$ cat src/rtl/clk_div_arbiter_if.sv
// Requester/divider bundle shared between the clock-divider arbiter and its users.
// The arbiter connects through the slave modport; the requester side drives the master modport.
interface clk_div_arbiter_if #(
  parameter int NREQ = 4
);
  logic [NREQ-1:0]      req;
  logic [32*NREQ-1:0]   factor;
  logic [NREQ-1:0]      gnt;
  logic [2:0]           grant_id;
  logic                 busy;
  logic [31:0]          div_factor;
  logic                 div_reset;

  modport master (
    output req, factor,
    input  gnt, grant_id, busy, div_factor, div_reset
  );

  modport slave (
    input  req, factor,
    output gnt, grant_id, busy, div_factor, div_reset
  );
endinterface

$ cat src/rtl/clk_div_arbiter.sv
// Round-robin arbiter handing one programmable clock divider to NREQ requesters.
// The winner's factor is loaded under divider reset; the grant follows a settle period.
module clk_div_arbiter #(
  parameter int NREQ          = 4,
  parameter int SETTLE_CYCLES = 4
) (
  input  logic               clk_i,
  input  logic               reset,
  clk_div_arbiter_if.slave   bus
);

  typedef enum logic [2:0] {
    S_IDLE, S_LOAD, S_SETTLE, S_GRANTED, S_RELEASE
  } state_t;

  localparam logic [7:0] SETTLE_LAST = (SETTLE_CYCLES > 0) ? 8'(SETTLE_CYCLES - 1) : 8'd0;
  localparam logic [2:0] PTR_RESET   = 3'(NREQ - 1);

  state_t            state, state_nxt;
  logic [7:0]        cnt, cnt_nxt;
  logic [2:0]        ptr, ptr_nxt;
  logic [2:0]        id_q, id_nxt;
  logic [31:0]       factor_q, factor_nxt;
  logic [NREQ-1:0]   gnt_q, gnt_nxt;
  logic              busy_q, busy_nxt;
  logic              dr_q, dr_nxt;
  logic              owner_req;
  logic [2:0]        pick;

  function automatic logic [NREQ-1:0] onehot(input logic [2:0] idx);
    logic [NREQ-1:0] oh;
    oh = '0;
    for (int i = 0; i < NREQ; i++) oh[i] = (idx == 3'(i));
    return oh;
  endfunction

  // Lowest requester above the pointer wins; otherwise wrap to the lowest overall.
  function automatic logic [2:0] rr_pick(input logic [NREQ-1:0] req, input logic [2:0] p);
    logic [2:0] hi, lo;
    logic       found_hi;
    hi = '0;
    lo = '0;
    found_hi = 1'b0;
    for (int i = NREQ - 1; i >= 0; i--) begin
      if (req[i]) begin
        if (i > int'(p)) begin
          hi       = 3'(i);
          found_hi = 1'b1;
        end
        lo = 3'(i);
      end
    end
    return found_hi ? hi : lo;
  endfunction

  function automatic logic [31:0] clamp_factor(input logic [32*NREQ-1:0] f, input logic [2:0] idx);
    logic [31:0] v;
    v = '0;
    for (int i = 0; i < NREQ; i++) begin
      if (idx == 3'(i)) v = f[32*i +: 32];
    end
    return (v < 32'd2) ? 32'd2 : v;
  endfunction

  assign owner_req = |(bus.req & onehot(id_q));
  assign pick      = rr_pick(bus.req, ptr);

  always_ff @(posedge clk_i) begin
    if (reset) begin
      state    <= S_IDLE;
      cnt      <= '0;
      ptr      <= PTR_RESET;
      id_q     <= '0;
      factor_q <= 32'd2;
      gnt_q    <= '0;
      busy_q   <= 1'b0;
      dr_q     <= 1'b1;
    end else begin
      state    <= state_nxt;
      cnt      <= cnt_nxt;
      ptr      <= ptr_nxt;
      id_q     <= id_nxt;
      factor_q <= factor_nxt;
      gnt_q    <= gnt_nxt;
      busy_q   <= busy_nxt;
      dr_q     <= dr_nxt;
    end
  end

  // An owner dropping its request aborts LOAD/SETTLE/GRANTED alike.
  always_comb begin
    state_nxt  = state;
    cnt_nxt    = cnt;
    ptr_nxt    = ptr;
    id_nxt     = id_q;
    factor_nxt = factor_q;
    case (state)
      S_IDLE: begin
        if (|bus.req) begin
          state_nxt  = S_LOAD;
          id_nxt     = pick;
          factor_nxt = clamp_factor(bus.factor, pick);
        end
      end
      S_LOAD: begin
        if (!owner_req) begin
          state_nxt = S_RELEASE;
        end else if (SETTLE_CYCLES == 0) begin
          state_nxt = S_GRANTED;
        end else begin
          state_nxt = S_SETTLE;
          cnt_nxt   = '0;
        end
      end
      S_SETTLE: begin
        if (!owner_req) begin
          state_nxt = S_RELEASE;
        end else if (cnt == SETTLE_LAST) begin
          state_nxt = S_GRANTED;
        end else begin
          cnt_nxt = cnt + 8'd1;
        end
      end
      S_GRANTED: begin
        if (!owner_req) state_nxt = S_RELEASE;
      end
      S_RELEASE: begin
        ptr_nxt   = id_q;
        state_nxt = S_IDLE;
      end
      default: state_nxt = S_IDLE;
    endcase
  end

  // Outputs are decoded from the next state so they register together with it.
  always_comb begin
    gnt_nxt  = (state_nxt == S_GRANTED) ? onehot(id_nxt) : '0;
    busy_nxt = (state_nxt != S_IDLE);
    dr_nxt   = (state_nxt == S_IDLE) || (state_nxt == S_LOAD) || (state_nxt == S_RELEASE);
  end

  assign bus.gnt        = gnt_q;
  assign bus.grant_id   = id_q;
  assign bus.busy       = busy_q;
  assign bus.div_factor = factor_q;
  assign bus.div_reset  = dr_q;

endmodule

$ cat src/flat_wrapper.sv
// flat-port wrapper written by rule: the top's interface ports become plain ports
module clk_div_arbiter_flat 
#(
  parameter int NREQ          = 4,
  parameter int SETTLE_CYCLES = 4
)
  (clk_i, reset, bus_req, bus_factor, bus_gnt, bus_grant_id, bus_busy, bus_div_factor, bus_div_reset);
  clk_div_arbiter_if #(.NREQ(NREQ)) bus_i ();
  input  logic clk_i;
  input  logic reset;
  input wire logic [$bits(bus_i.req)-1:0] bus_req;
  input wire logic [$bits(bus_i.factor)-1:0] bus_factor;
  output wire logic [$bits(bus_i.gnt)-1:0] bus_gnt;
  output wire logic [$bits(bus_i.grant_id)-1:0] bus_grant_id;
  output wire logic [$bits(bus_i.busy)-1:0] bus_busy;
  output wire logic [$bits(bus_i.div_factor)-1:0] bus_div_factor;
  output wire logic [$bits(bus_i.div_reset)-1:0] bus_div_reset;
  assign bus_i.req = bus_req;
  assign bus_i.factor = bus_factor;
  assign bus_gnt = bus_i.gnt;
  assign bus_grant_id = bus_i.grant_id;
  assign bus_busy = bus_i.busy;
  assign bus_div_factor = bus_i.div_factor;
  assign bus_div_reset = bus_i.div_reset;
  clk_div_arbiter #(.NREQ(NREQ), .SETTLE_CYCLES(SETTLE_CYCLES)) u_core (.clk_i(clk_i), .reset(reset), .bus(bus_i));
endmodule
$ cat config.mk
export PLATFORM = asap7
export DESIGN_NAME = clk_div_arbiter_flat
export DESIGN_NICKNAME = d
export VERILOG_FILES = /design/src/rtl/clk_div_arbiter_if.sv /design/src/rtl/clk_div_arbiter.sv /design/src/flat_wrapper.sv
export SDC_FILE = /design/constraint.sdc
export NUM_CORES = 1
export LEC_CHECK = 0
export BUFFER_PORTS_ARGS = -buffer_cell BUFx2_ASAP7_75t_R
export CORE_ASPECT_RATIO = 1.2
export CORE_MARGIN = 1.5
export CORE_UTILIZATION = 45
export CORNER = BC
export CTS_CLUSTER_SIZE = 8
export DETAILED_ROUTE_END_ITERATION = 10
export PLACE_DENSITY = 0.8
export SYNTH_ARGS = -nofsm -noshare
export SYNTH_HDL_FRONTEND = slang
export SYNTH_SLANG_ARGS = --single-unit
$ cat constraint.sdc
# times in ps, capacitances in fF
create_clock -name clk_i -period 470 [get_ports clk_i]
set_input_delay 94 -clock clk_i [delete_from_list [all_inputs] [get_ports clk_i]]
set_output_delay 94 -clock clk_i [all_outputs]
set_load 1 [all_outputs]
==> results.md, run 1 <==
* Final setup viols at 0
* Share of cells above drive strength 1 at between 40% and 50%
* Worst Path Class, Setup: input pin to flip-flop
* Final hold vios at 0
* Remaining Overflow, GRT at 0
* Worst path required time at 503 ps
* Layout area overhead at 29.79%
* Register area share after synthesis at 33.81%
* Layout Utilization at roughly three fifths
* Postcts setup bufs at 0
* Via density at 7.310
* Worst-Skew Late Latency at around 44 ps
* Largest cells by area after synthesis: DFFHQNx1 (34%), AO21x1 (13%), OA211x2 (8.6%)
* Area after DPL at between 60 and 70 um2
* Setup TNS at 0 ps
* Overall routing resource usage at 9.369%
* Sw power at ~240 uW
* Worst Hold Launch: u_core.bus.div_factor[1]
* Post-synthesis sequential element count at 55
* Total clock sinks at 55
* Wire per inst at roughly 2.3 um
* Post-route insts no fill at ~640
* Leakage at ~35 nW
* Crit path from: bus_req[1]
* Area leader, netlist: DFFHQNx1
* Crit share post-route at around three quarters
* RSZ-0062 raised after global routing: no
* Switching Fraction at between 30% and 40%
* Worst-path clk slew at around 23 ps
* Initial Util at a little under half
* Internal power at between 400 and 500 uW
* CTS root buf: BUFx4
* Ys Warns at 1
* Detailed Routing Iterations Pass 1 at 4
* Post-Syn Nets at about 530
* Post-DP HPWL at about 1.2 mm
* Post-synthesis async set-or-reset flop share at 0%
* Max transition margin at 60.80%
* I/O Buffers at ~170
* CTS tree: built
* Hold Slack at ~38 ps
* DIE AREA at about 180 um2
* CP max FO at 26
* Total CTS buffers at 5
* Period minus WS final at between 300 and 400 ps
* Synth top area share at 33.81%
* Cells after Synth at 400
* Netlist cell types at 28
* Global-route wire length before repair at 2.103 mm
* Nets at between 600 and 700
* # fillers at between 500 and 600
* Max clock buf depth at 2
* Post-route antenna net violation count at 0
* PostCTS Resize Cnt at 0
* Mapped Area at between 40 and 50 um2
* Final wirelength at approximately 1.4 mm
* 1st-iter DRT viols at 187
* Min-Delay Path Class: flip-flop to flip-flop
* Top_reg_cell synth: DFFHQNx1
* Max cap viols at 0
* Peak supply drop at between 0.003 and 0.004 V
* WP data arrival at about 390 ps
* Routability congestion estimate at ~0.55
* Width of the die at 12.37 um
* Synthesized area per cell at approximately 0.12 um2
* Status: completed
* FP Rows at 41
* Core Region at 103.4 um2
* Post-CTS Hold Fix Bufs at 0
* Worst Hold Depth at 1
* Clock Skews at 2.848 ps
* Die Ht at 14.25 um
* PwrDens at between 10000 and 15000 mW/mm2
* Vias in the first global route at between 4000 and 5000
* Worst setup SP type: input pin
* Clk pwr share at around 16%
* R2R depth at 9
* Post-route design area at just over 60 um2
* Register share of total power at a little under two fifths
* Antenna cells at 0
* IO Count at approximately 180
* Vias at around 4700
* Combinational share of power at a little under half
* Fin. max-slew vios at 0
* Slew @ Worst Pin at 125.4 ps
* Setup crit end kind: flip-flop
* Htree depth at 2
* Peak Freq at 2833 MHz
* Pin count of the biggest net entering global routing at 38
* Dpl cells at 631
* Drt drc at 0
* Worst r2r src: u_core.ptr[2]
-- cell usage after synthesis (3+ instances only) --
master,count
AND2x2,3
AND3x1,18
AND4x1,4
AO21x1,73
AO221x1,17
AO222x2,7
AO32x1,21
AOI21x1,9
BUFx2,27
BUFx6f,3
DFFHQNx1,55
INVx1,67
NAND2x1,12
NOR2x1,8
OA211x2,35
OA21x2,3
OAI21x1,3
OR2x2,4
OR3x1,10
OR4x1,13
-- stage by stage --
stage / worst slack, ps / total power, mW
2_1_floorplan: 134.3 / 0.5298
3_3_place_gp: 76.33 / 0.6110
3_5_place_dp: 69.32 / 0.6139
4_1_cts: 122.7 / 0.7194
5_1_grt: 116.9 / 0.7429
6_report: 117.1 / 0.7188
-- worst max-delay path: stages --
cell     delay (ps)
BUFx2            16
AND4x1           30
NOR3x1           57
AND2x4           38
AO222x2          32
AO21x1           18
OR4x1            24
OR4x1            28
OR4x1            31
AOI22x1          12
-- per-layer routing --
| layer | GRT usage, % | routed length, um |
|---|---|---|
| M4 | 3.326 | 216 |
| M7 | 0 | 0 |
| M2 | 20.23 | 460 |
| M5 | 5.546 | 154 |
| M3 | 17.18 | 615 |
| M6 | 0 | 0 |
-- placed cells by master, fill, tap and decap left out, types with 3 or more instances in the layout --
cell type  synthesis  layout
OR2x2              4       4
BUFx3              1       6
OA211x2           35      35
OAI21x1            3       3
AO221x1           17      17
OA21x2             3       3
AND4x1             4       4
OR3x1             10      10
AO21x1            73      73
AO32x1            21      21
BUFx4              0       5
AND3x1            18      18
AND2x2             3       3
DFFHQNx1          55      55
BUFx2             27     174
OR4x1             13      13
NOR2x1             8       8
AO222x2            7       7
INVx1             67      67
NAND2x1           12      12
AOI21x1            9       9
-- final cells by class --
class	count	area [um2]	area share [%]
clock buffer	6	0.9477	1.540
tap	82	2.391	3.884
inverter	67	2.931	4.761
multi-input combinational	247	25.97	42.18
timing repair buffer	180	13.21	21.46
clock inverter	1	0.07290	0.1184
sequential	55	16.04	26.05
-- flip-flops by register name (all words and copies together) (netlist names) --
signal	cells
u_core.ptr	3
u_core.bus.gnt	4
u_core.state	3
u_core.cnt	8
u_core.bus.div_factor	32
u_core.bus.div_reset	1
u_core.bus.grant_id	3
u_core.bus.busy	1
-- final timing paths --
check                             endpoint  slack, ps
hold / removal    u_core.bus.div_factor[1]         38
hold reg to reg   u_core.bus.div_factor[1]         38
setup / recovery  u_core.bus.div_factor[1]        117
setup reg to reg  u_core.bus.div_factor[1]        131
-- cells by family (layout without fill, tap and decap cells) --
| group | count (synthesis) | after routing | synth area share [%] |
|---|---|---|---|
| flops | 55 | 55 | 33.81 |
| simple gates | 76 | 76 | 14.94 |
| compound gates | 171 | 171 | 39.81 |
| buf+inv | 98 | 254 | 11.44 |
-- power groups by stage --
| stage | registers, mW | clock network [mW] | logic (mW) |
|---|---|---|---|
| floorplan | 0.270 | 0 | 0.260 |
| global placement | 0.272 | 0 | 0.339 |
| detailed placement | 0.272 | 0 | 0.342 |
| CTS | 0.264 | 0.112 | 0.343 |
| global route | 0.266 | 0.118 | 0.359 |
| finish | 0.264 | 0.111 | 0.343 |
Note: power is estimated with default switching activity, not from simulation.
==> run 2, diff against run 1 <==
--- a/config.mk
+++ b/config.mk
@@ -8,11 +8,11 @@
 export BUFFER_PORTS_ARGS = -buffer_cell BUFx2_ASAP7_75t_R
 export CORE_ASPECT_RATIO = 1.2
 export CORE_MARGIN = 1.5
-export CORE_UTILIZATION = 45
+export CORE_UTILIZATION = 44
 export CORNER = BC
 export CTS_CLUSTER_SIZE = 8
 export DETAILED_ROUTE_END_ITERATION = 10
-export PLACE_DENSITY = 0.8
+export PLACE_DENSITY = 0.82
 export SYNTH_ARGS = -nofsm -noshare
 export SYNTH_HDL_FRONTEND = slang
 export SYNTH_SLANG_ARGS = --single-unit
==> constraint.sdc (replaced) <==
# times in ps, capacitances in fF
create_clock -name clk_i -period 300 [get_ports clk_i]
set_input_delay 60 -clock clk_i [delete_from_list [all_inputs] [get_ports clk_i]]
set_output_delay 60 -clock clk_i [all_outputs]
set_load 1 [all_outputs]
==> results.md, run 2 (synthesis results as in run 1) <==
* Global-route wire length before repair at 2.260 mm (was 2.103 mm)
* Setup crit end kind: flip-flop (unchanged)
* Worst Path Class, Setup: flip-flop to flip-flop (was input pin to flip-flop)
* Combinational share of power at 49.2% (was 47.8%)
* Final wirelength at 1.565 mm (was 1.446 mm)
* Wire per inst at 2.329 um (was 2.266 um)
* Via density at 7.436 (was 7.310)
* Width of the die at 12.48 um (was 12.37 um)
* Clk pwr share at 15.8% (was 15.5%)
* Vias at 4997 (was 4664)
* Sw power at 401.1 uW (was 239.7 uW)
* IO Count at 175 (unchanged)
* Die Ht at 14.37 um (was 14.25 um)
* Max incr delay on CP at 49 ps (was 57 ps)
* 1st-iter DRT viols at 187 (unchanged)
* Final setup viols at 0 (unchanged)
* Max cap viols at 0 (unchanged)
* Final hold vios at 0 (unchanged)
* Post-DP HPWL at 1.217 mm (was 1.153 mm)
* CP max stage cell: DFFHQNx1 (was NOR3x1)
* M4 GRT Util at 2.925% (was 3.326%)
* Htree depth at 2 (unchanged)
* GRT M2 Usage at 20.79% (was 20.23%)
* GR Layer Usage M3 at 17.89% (was 17.18%)
* Internal power at 784.7 uW (was 479.0 uW)
* Crit share post-route at between 90 and 100%
* Dpl cells at 656 (was 631)
* Worst-Skew Late Latency at 46 ps (was 44 ps)
* Status: completed (unchanged)
* Worst-path clk slew at 25 ps (was 23 ps)
* RSZ-0062 raised after global routing: no (unchanged)
* Layout Utilization at 62.77% (was 59.52%)
* Share of cells above drive strength 1 at 47.29% (was 43.35%)
* Post-route antenna net violation count at 0 (unchanged)
* Antenna cells at 0 (unchanged)
* Max transition margin at 77.01% (was 60.80%)
* Nets at 723 (was 690)
* I/O Buffers at 174 (unchanged)
* Routability congestion estimate at 0.5575 (was 0.5533)
* CP Buf/Inv Count at 1 (unchanged)
* Reg area at 16.04 um2 (unchanged)
* Worst path required time at 334 ps (was 503 ps)
* Period minus WS final at slightly below 300 ps
* CTS root buf: BUFx4 (unchanged)
* Layer with the highest usage: M2 (unchanged)
* CTS tree: built (unchanged)
* DIE AREA at 179.3 um2 (was 176.2 um2)
* Peak Freq at 3405 MHz
* Pin count of the biggest net entering global routing at 33 (was 38)
* Worst setup SP type: flip-flop (was input pin)
* Slew @ Worst Pin at 73.57 ps (was 125.4 ps)
* Leakage at 39.30 nW (was 35.46 nW)
* Total CTS buffers at 5 (unchanged)
* Total clock sinks at 55 (unchanged)
* Clock Skews at 3.904 ps (was 2.848 ps)
* WP data arrival at 328 ps (was 386 ps)
* Layout area overhead at 38.46% (was 29.79%)
* # fillers at 568 (was 578)
* Drt drc at 0 (unchanged)
* Fin. max-slew vios at 0 (unchanged)
* FP Rows at 41 (unchanged)
* Multi-input logic area at 26.73 um2 (was 25.97 um2)
* Most common cell after layout, fill and taps aside: BUFx2 (unchanged)
* Most frequent CP cell: AO21x1 (was OR4x1)
* Register share of total power at 34.9% (was 36.7%)
* PwrDens at 18060 mW/mm2 (was 11680 mW/mm2)
* Switching Fraction at 33.82% (was 33.35%)
* Overall routing resource usage at 9.595% (was 9.369%)
* Vias in the first global route at 4586 (was 4357)
* Detailed Routing Iterations Pass 1 at 4 (unchanged)
* Remaining Overflow, GRT at 0 (unchanged)
* Core Region at 104.6 um2 (was 103.4 um2)
* Min-Delay Path Class: input pin to flip-flop (was flip-flop to flip-flop)
* Initial Util at 45.34% (was 45.86%)
* Max clock buf depth at 2 (unchanged)
* CP max FO at 9 (was 26)
* Most frequent cells in the layout: BUFx2 (175), AO21x1 (73), INVx1 (67) (was BUFx2 (174), AO21x1 (73), INVx1 (67))
* Peak supply drop at 0.007050 V (was 0.003693 V)
* Max FFs per register at 32 (unchanged)
* CP cell instances: OA211x2 -> AOI211x1 -> OA21x2 -> BUFx6f -> AO32x1 -> AO21x1 -> AO21x1 -> OR5x1 -> OR4x1 -> AOI22x1 (was BUFx2 -> AND4x1 -> NOR3x1 -> AND2x4 -> AO222x2 -> AO21x1 -> OR4x1 -> OR4x1 -> OR4x1 -> AOI22x1)
* Post-route insts no fill at 672 (was 638)
* CP top delay family: compound AO/OA/AOI/OAI gates (was simple AND/OR/NAND/NOR gates)
run 2: cell count changes in the layout (fill, tap and decap cells not counted), moves of 2 or more:
cell | previous run | this run
OA21x2 | 3 | 5
INVx5 | 0 | 2
BUFx3 | 6 | 26
BUFx6f | 0 | 7
run 2: area by class of cell:
| class | instances | share of cell area, % |
|---|---|---|
| Timing Repair Buffer | 210 | 25.02 |
| Tap cell | 82 | 3.641 |
| Clock buffer | 6 | 1.443 |
| Clock inverter | 2 | 0.3108 |
| Sequential cell | 55 | 24.42 |
| Multi-Input combinational cell | 250 | 40.70 |
| Inverter | 67 | 4.463 |
run 2: worst paths after layout:
check                           start                        to  slack (ps)  depth (start not counted)
max                     u_core.ptr[1]  u_core.bus.div_factor[1]           6                         10
min                             reset             u_core.cnt[1]          34                          2
max reg2reg             u_core.ptr[1]  u_core.bus.div_factor[1]           6                         10
min reg2reg  u_core.bus.div_factor[1]  u_core.bus.div_factor[1]          37                          1
run 2: metal layers:
metal / wire length (um) / part of all wire (%)
M6: 0 / 0
M4: 229 / 15
M5: 153 / 9.8
M7: 0 / 0
M2: 499 / 32
M3: 682 / 44
run 2: power groups by stage:
stage	Clock (mW)	Combinational (mW)	Sequential (mW)
4_1_cts	0.189	0.567	0.414
3_3_place_gp	0	0.558	0.425
5_1_grt	0.197	0.606	0.418
3_5_place_dp	0	0.565	0.426
2_1_floorplan	0	0.407	0.423
6_report	0.188	0.584	0.414
run 2: through the flow:
step / hold slack, ps / TNS (ps) / total power [mW] / area [um2] / setup slack [ps]
2_1_floorplan: 34.19 / 0 / 0.8302 / 47.44 / 2.690
3_3_place_gp: 35.32 / -38.56 / 0.9834 / 63.13 / -21.51
3_5_place_dp: 36.60 / -47.50 / 0.9908 / 63.13 / -26.12
4_1_cts: 33.29 / 0 / 1.171 / 64.28 / 6.041
5_1_grt: 33.19 / 0 / 1.221 / 65.67 / 0.5235
6_report: 33.87 / 0 / 1.186 / 65.67 / 6.329
run 2: what timing repair did:
action,CTS,global route
endpoints found under the setup margin,0,2
resized for setup,0,9
hold buffers,0,0
setup buffers,0,3
==> run 3, diff against run 2 <==
--- a/config.mk
+++ b/config.mk
@@ -8,11 +8,11 @@
 export BUFFER_PORTS_ARGS = -buffer_cell BUFx2_ASAP7_75t_R
 export CORE_ASPECT_RATIO = 1.2
 export CORE_MARGIN = 1.5
-export CORE_UTILIZATION = 44
+export CORE_UTILIZATION = 35
 export CORNER = BC
 export CTS_CLUSTER_SIZE = 8
 export DETAILED_ROUTE_END_ITERATION = 10
-export PLACE_DENSITY = 0.82
+export PLACE_DENSITY = 0.68
 export SYNTH_ARGS = -nofsm -noshare
 export SYNTH_HDL_FRONTEND = slang
 export SYNTH_SLANG_ARGS = --single-unit
==> results.md, run 3 (synthesis results as in run 1) <==
* Detailed Routing Iterations Pass 1 at 5 (was 4)
* Initial Util at 36.08% (was 45.34%)
* Hold Slack at 33.84 ps (was 33.87 ps)
* Most frequent cells in the layout: BUFx2 (175), AO21x1 (73), INVx1 (67) (unchanged)
* Period minus WS final at 291.3 ps (was 293.7 ps)
* Post-route antenna net violation count at 0 (unchanged)
* Max transition margin at 76.77% (was 77.01%)
* Via density at 7.009 (was 7.436)
* Remaining Overflow, GRT at 0 (unchanged)
* Max FFs per register at 32 (unchanged)
* Worst setup SP type: flip-flop (unchanged)
* CP cell instances: OA211x2 -> AO31x2 -> BUFx3 -> AND3x1 -> AO221x1 -> AO21x1 -> OR4x1 -> OR4x1 -> OR4x1 -> AOI22x1 (was OA211x2 -> AOI211x1 -> OA21x2 -> BUFx6f -> AO32x1 -> AO21x1 -> AO21x1 -> OR5x1 -> OR4x1 -> AOI22x1)
* Peak Freq at 3433 MHz (was 3405 MHz)
* Reg area at 16.04 um2 (unchanged)
* Post-route setup slack at 8.744 ps (was 6.329 ps)
* Share of cells above drive strength 1 at 46.86% (was 47.29%)
* Max clock buf depth at 2 (unchanged)
* Total CTS buffers at 5 (unchanged)
* Crit share post-route at 97.09% (was 97.89%)
* Nets at 722 (was 723)
* Layout area overhead at 36.43% (was 38.46%)
* Post-CTS Hold Fix Bufs at 0 (unchanged)
* CP max FO at 8 (was 9)
* # fillers at 700 (was 568)
* DP Worst Slack at -25.35 ps (was -26.12 ps)
* WP data arrival at 326 ps (was 328 ps)
* Most common cell after layout, fill and taps aside: BUFx2 (unchanged)
* Setup TNS at 0 ps (unchanged)
* Fin. max-slew vios at 0 (unchanged)
* Global-route wire length before repair at 2.341 mm (was 2.260 mm)
* Setup crit end kind: flip-flop (unchanged)
* Final setup viols at 0 (unchanged)
* Final wirelength at 1.614 mm (was 1.565 mm)
* Most frequent CP cell: OR4x1 (was AO21x1)
* Peak supply drop at 0.006778 V (was 0.007050 V)
* Status: completed (unchanged)
* Routability congestion estimate at 0.5676 (was 0.5575)
* I/O Buffers at 174 (unchanged)
* Wire per inst at 2.370 um (was 2.329 um)
* Multi-input logic area at 26.14 um2 (was 26.73 um2)
* FP Rows at 46 (was 41)
* Internal reg-to-reg setup slack at 9 ps (was 6 ps)
* Vias in the first global route at 4585 (was 4586)
* Leakage at 37.93 nW (was 39.30 nW)
* Core Region at 131.5 um2 (was 104.6 um2)
* Max incr delay on CP at 45 ps (was 49 ps)
* Worst path required time at 335 ps (was 334 ps)
* PwrDens at 17550 mW/mm2 (was 18060 mW/mm2)
* Max cap viols at 0 (unchanged)
* Antenna cells at 0 (unchanged)
* CTS root buf: BUFx4 (unchanged)
* IO Count at 175 (unchanged)
* Htree depth at 2 (unchanged)
* Total clock sinks at 55 (unchanged)
* Overall routing resource usage at 8.675% (was 9.595%)
* CP max stage cell: DFFHQNx1 (unchanged)
* Min-Delay Path Class: input pin to flip-flop (unchanged)
* CP Buf/Inv Count at 1 (unchanged)
* DIE AREA at 214.6 um2 (was 179.3 um2)
* Final hold vios at 0 (unchanged)
* Worst-path clk slew at 23 ps (was 25 ps)
* Worst-Skew Late Latency at 46 ps (about the same)
* CTS tree: built (unchanged)
* Worst Path Class, Setup: flip-flop to flip-flop (unchanged)
* Drt drc at 0 (unchanged)
* Clock Skews at 3.023 ps (was 3.904 ps)
* CP top delay family: compound AO/OA/AOI/OAI gates (unchanged)
* Width of the die at 13.63 um (was 12.48 um)
* Die Ht at 15.75 um (was 14.37 um)
* RSZ-0062 raised after global routing: no (unchanged)
* Pin count of the biggest net entering global routing at 38 (was 33)
* Slew @ Worst Pin at 74.34 ps (was 73.57 ps)
* Vias at 4773 (was 4997)
* Post-DP HPWL at 1.300 mm (was 1.217 mm)
* 1st-iter DRT viols at 108 (was 187)
[run 3: report_power, final]
group / internal, mW / switching, mW
sequential: 0.387 / 0.0270
clock: 0.0606 / 0.0880
combinational: 0.304 / 0.269
total: 0.752 / 0.384
[run 3: worst register-to-register path: cells and delay by family, from the launching register on]
kind                   cells  stage delay (ps)
AOI/OAI and AO/OA          5              118
and+or+nand+nor            4               98
DFF                        1               45
buffers and inverters      1               20
[run 3: timing repair]
| action | 4_1_cts | 5_1_grt |
|---|---|---|
| setup endpoints to repair | 0 | 2 |
| setup buffers | 0 | 1 |
| gates resized for setup | 0 | 2 |
[run 3: final cells by class]
cell class,count,share of cell area [%]
well taps,92,4.146
repair buffers,211,24.88
clock buffers,8,1.262
inverters,67,4.529
multi-input cells,248,40.40
flip-flops and latches,55,24.79
[run 3: layer usage]
metal / wire, um / part of all wire [%] / global-route usage (%)
M3: 727 / 45 / 16.47
M4: 170 / 11 / 3.242
M7: 0 / 0 / 0
M6: 0 / 0 / 0
M2: 534 / 33 / 17.11
M5: 183 / 11 / 5.784
[run 3: final timing paths]
check / start / to / depth (start not counted)
hold reg to reg: u_core.bus.div_factor[1] / u_core.bus.div_factor[1] / 1
setup reg to reg: u_core.ptr[2] / u_core.bus.div_factor[1] / 10
hold / removal: reset / u_core.cnt[1] / 2
setup / recovery: u_core.ptr[2] / u_core.bus.div_factor[1] / 10
[run 3: stage by stage]
stage	instances	power (mW)	cell area [um2]	util [%]
after floorplan	400	0.8302	47.44	-
after global placement	671	0.9941	63.63	48.40
after detailed placement	671	0.9981	63.63	48.40
after CTS	679	1.140	64.44	49.02
after global routing	681	1.179	64.71	49.22
final	681	1.136	64.71	49.22
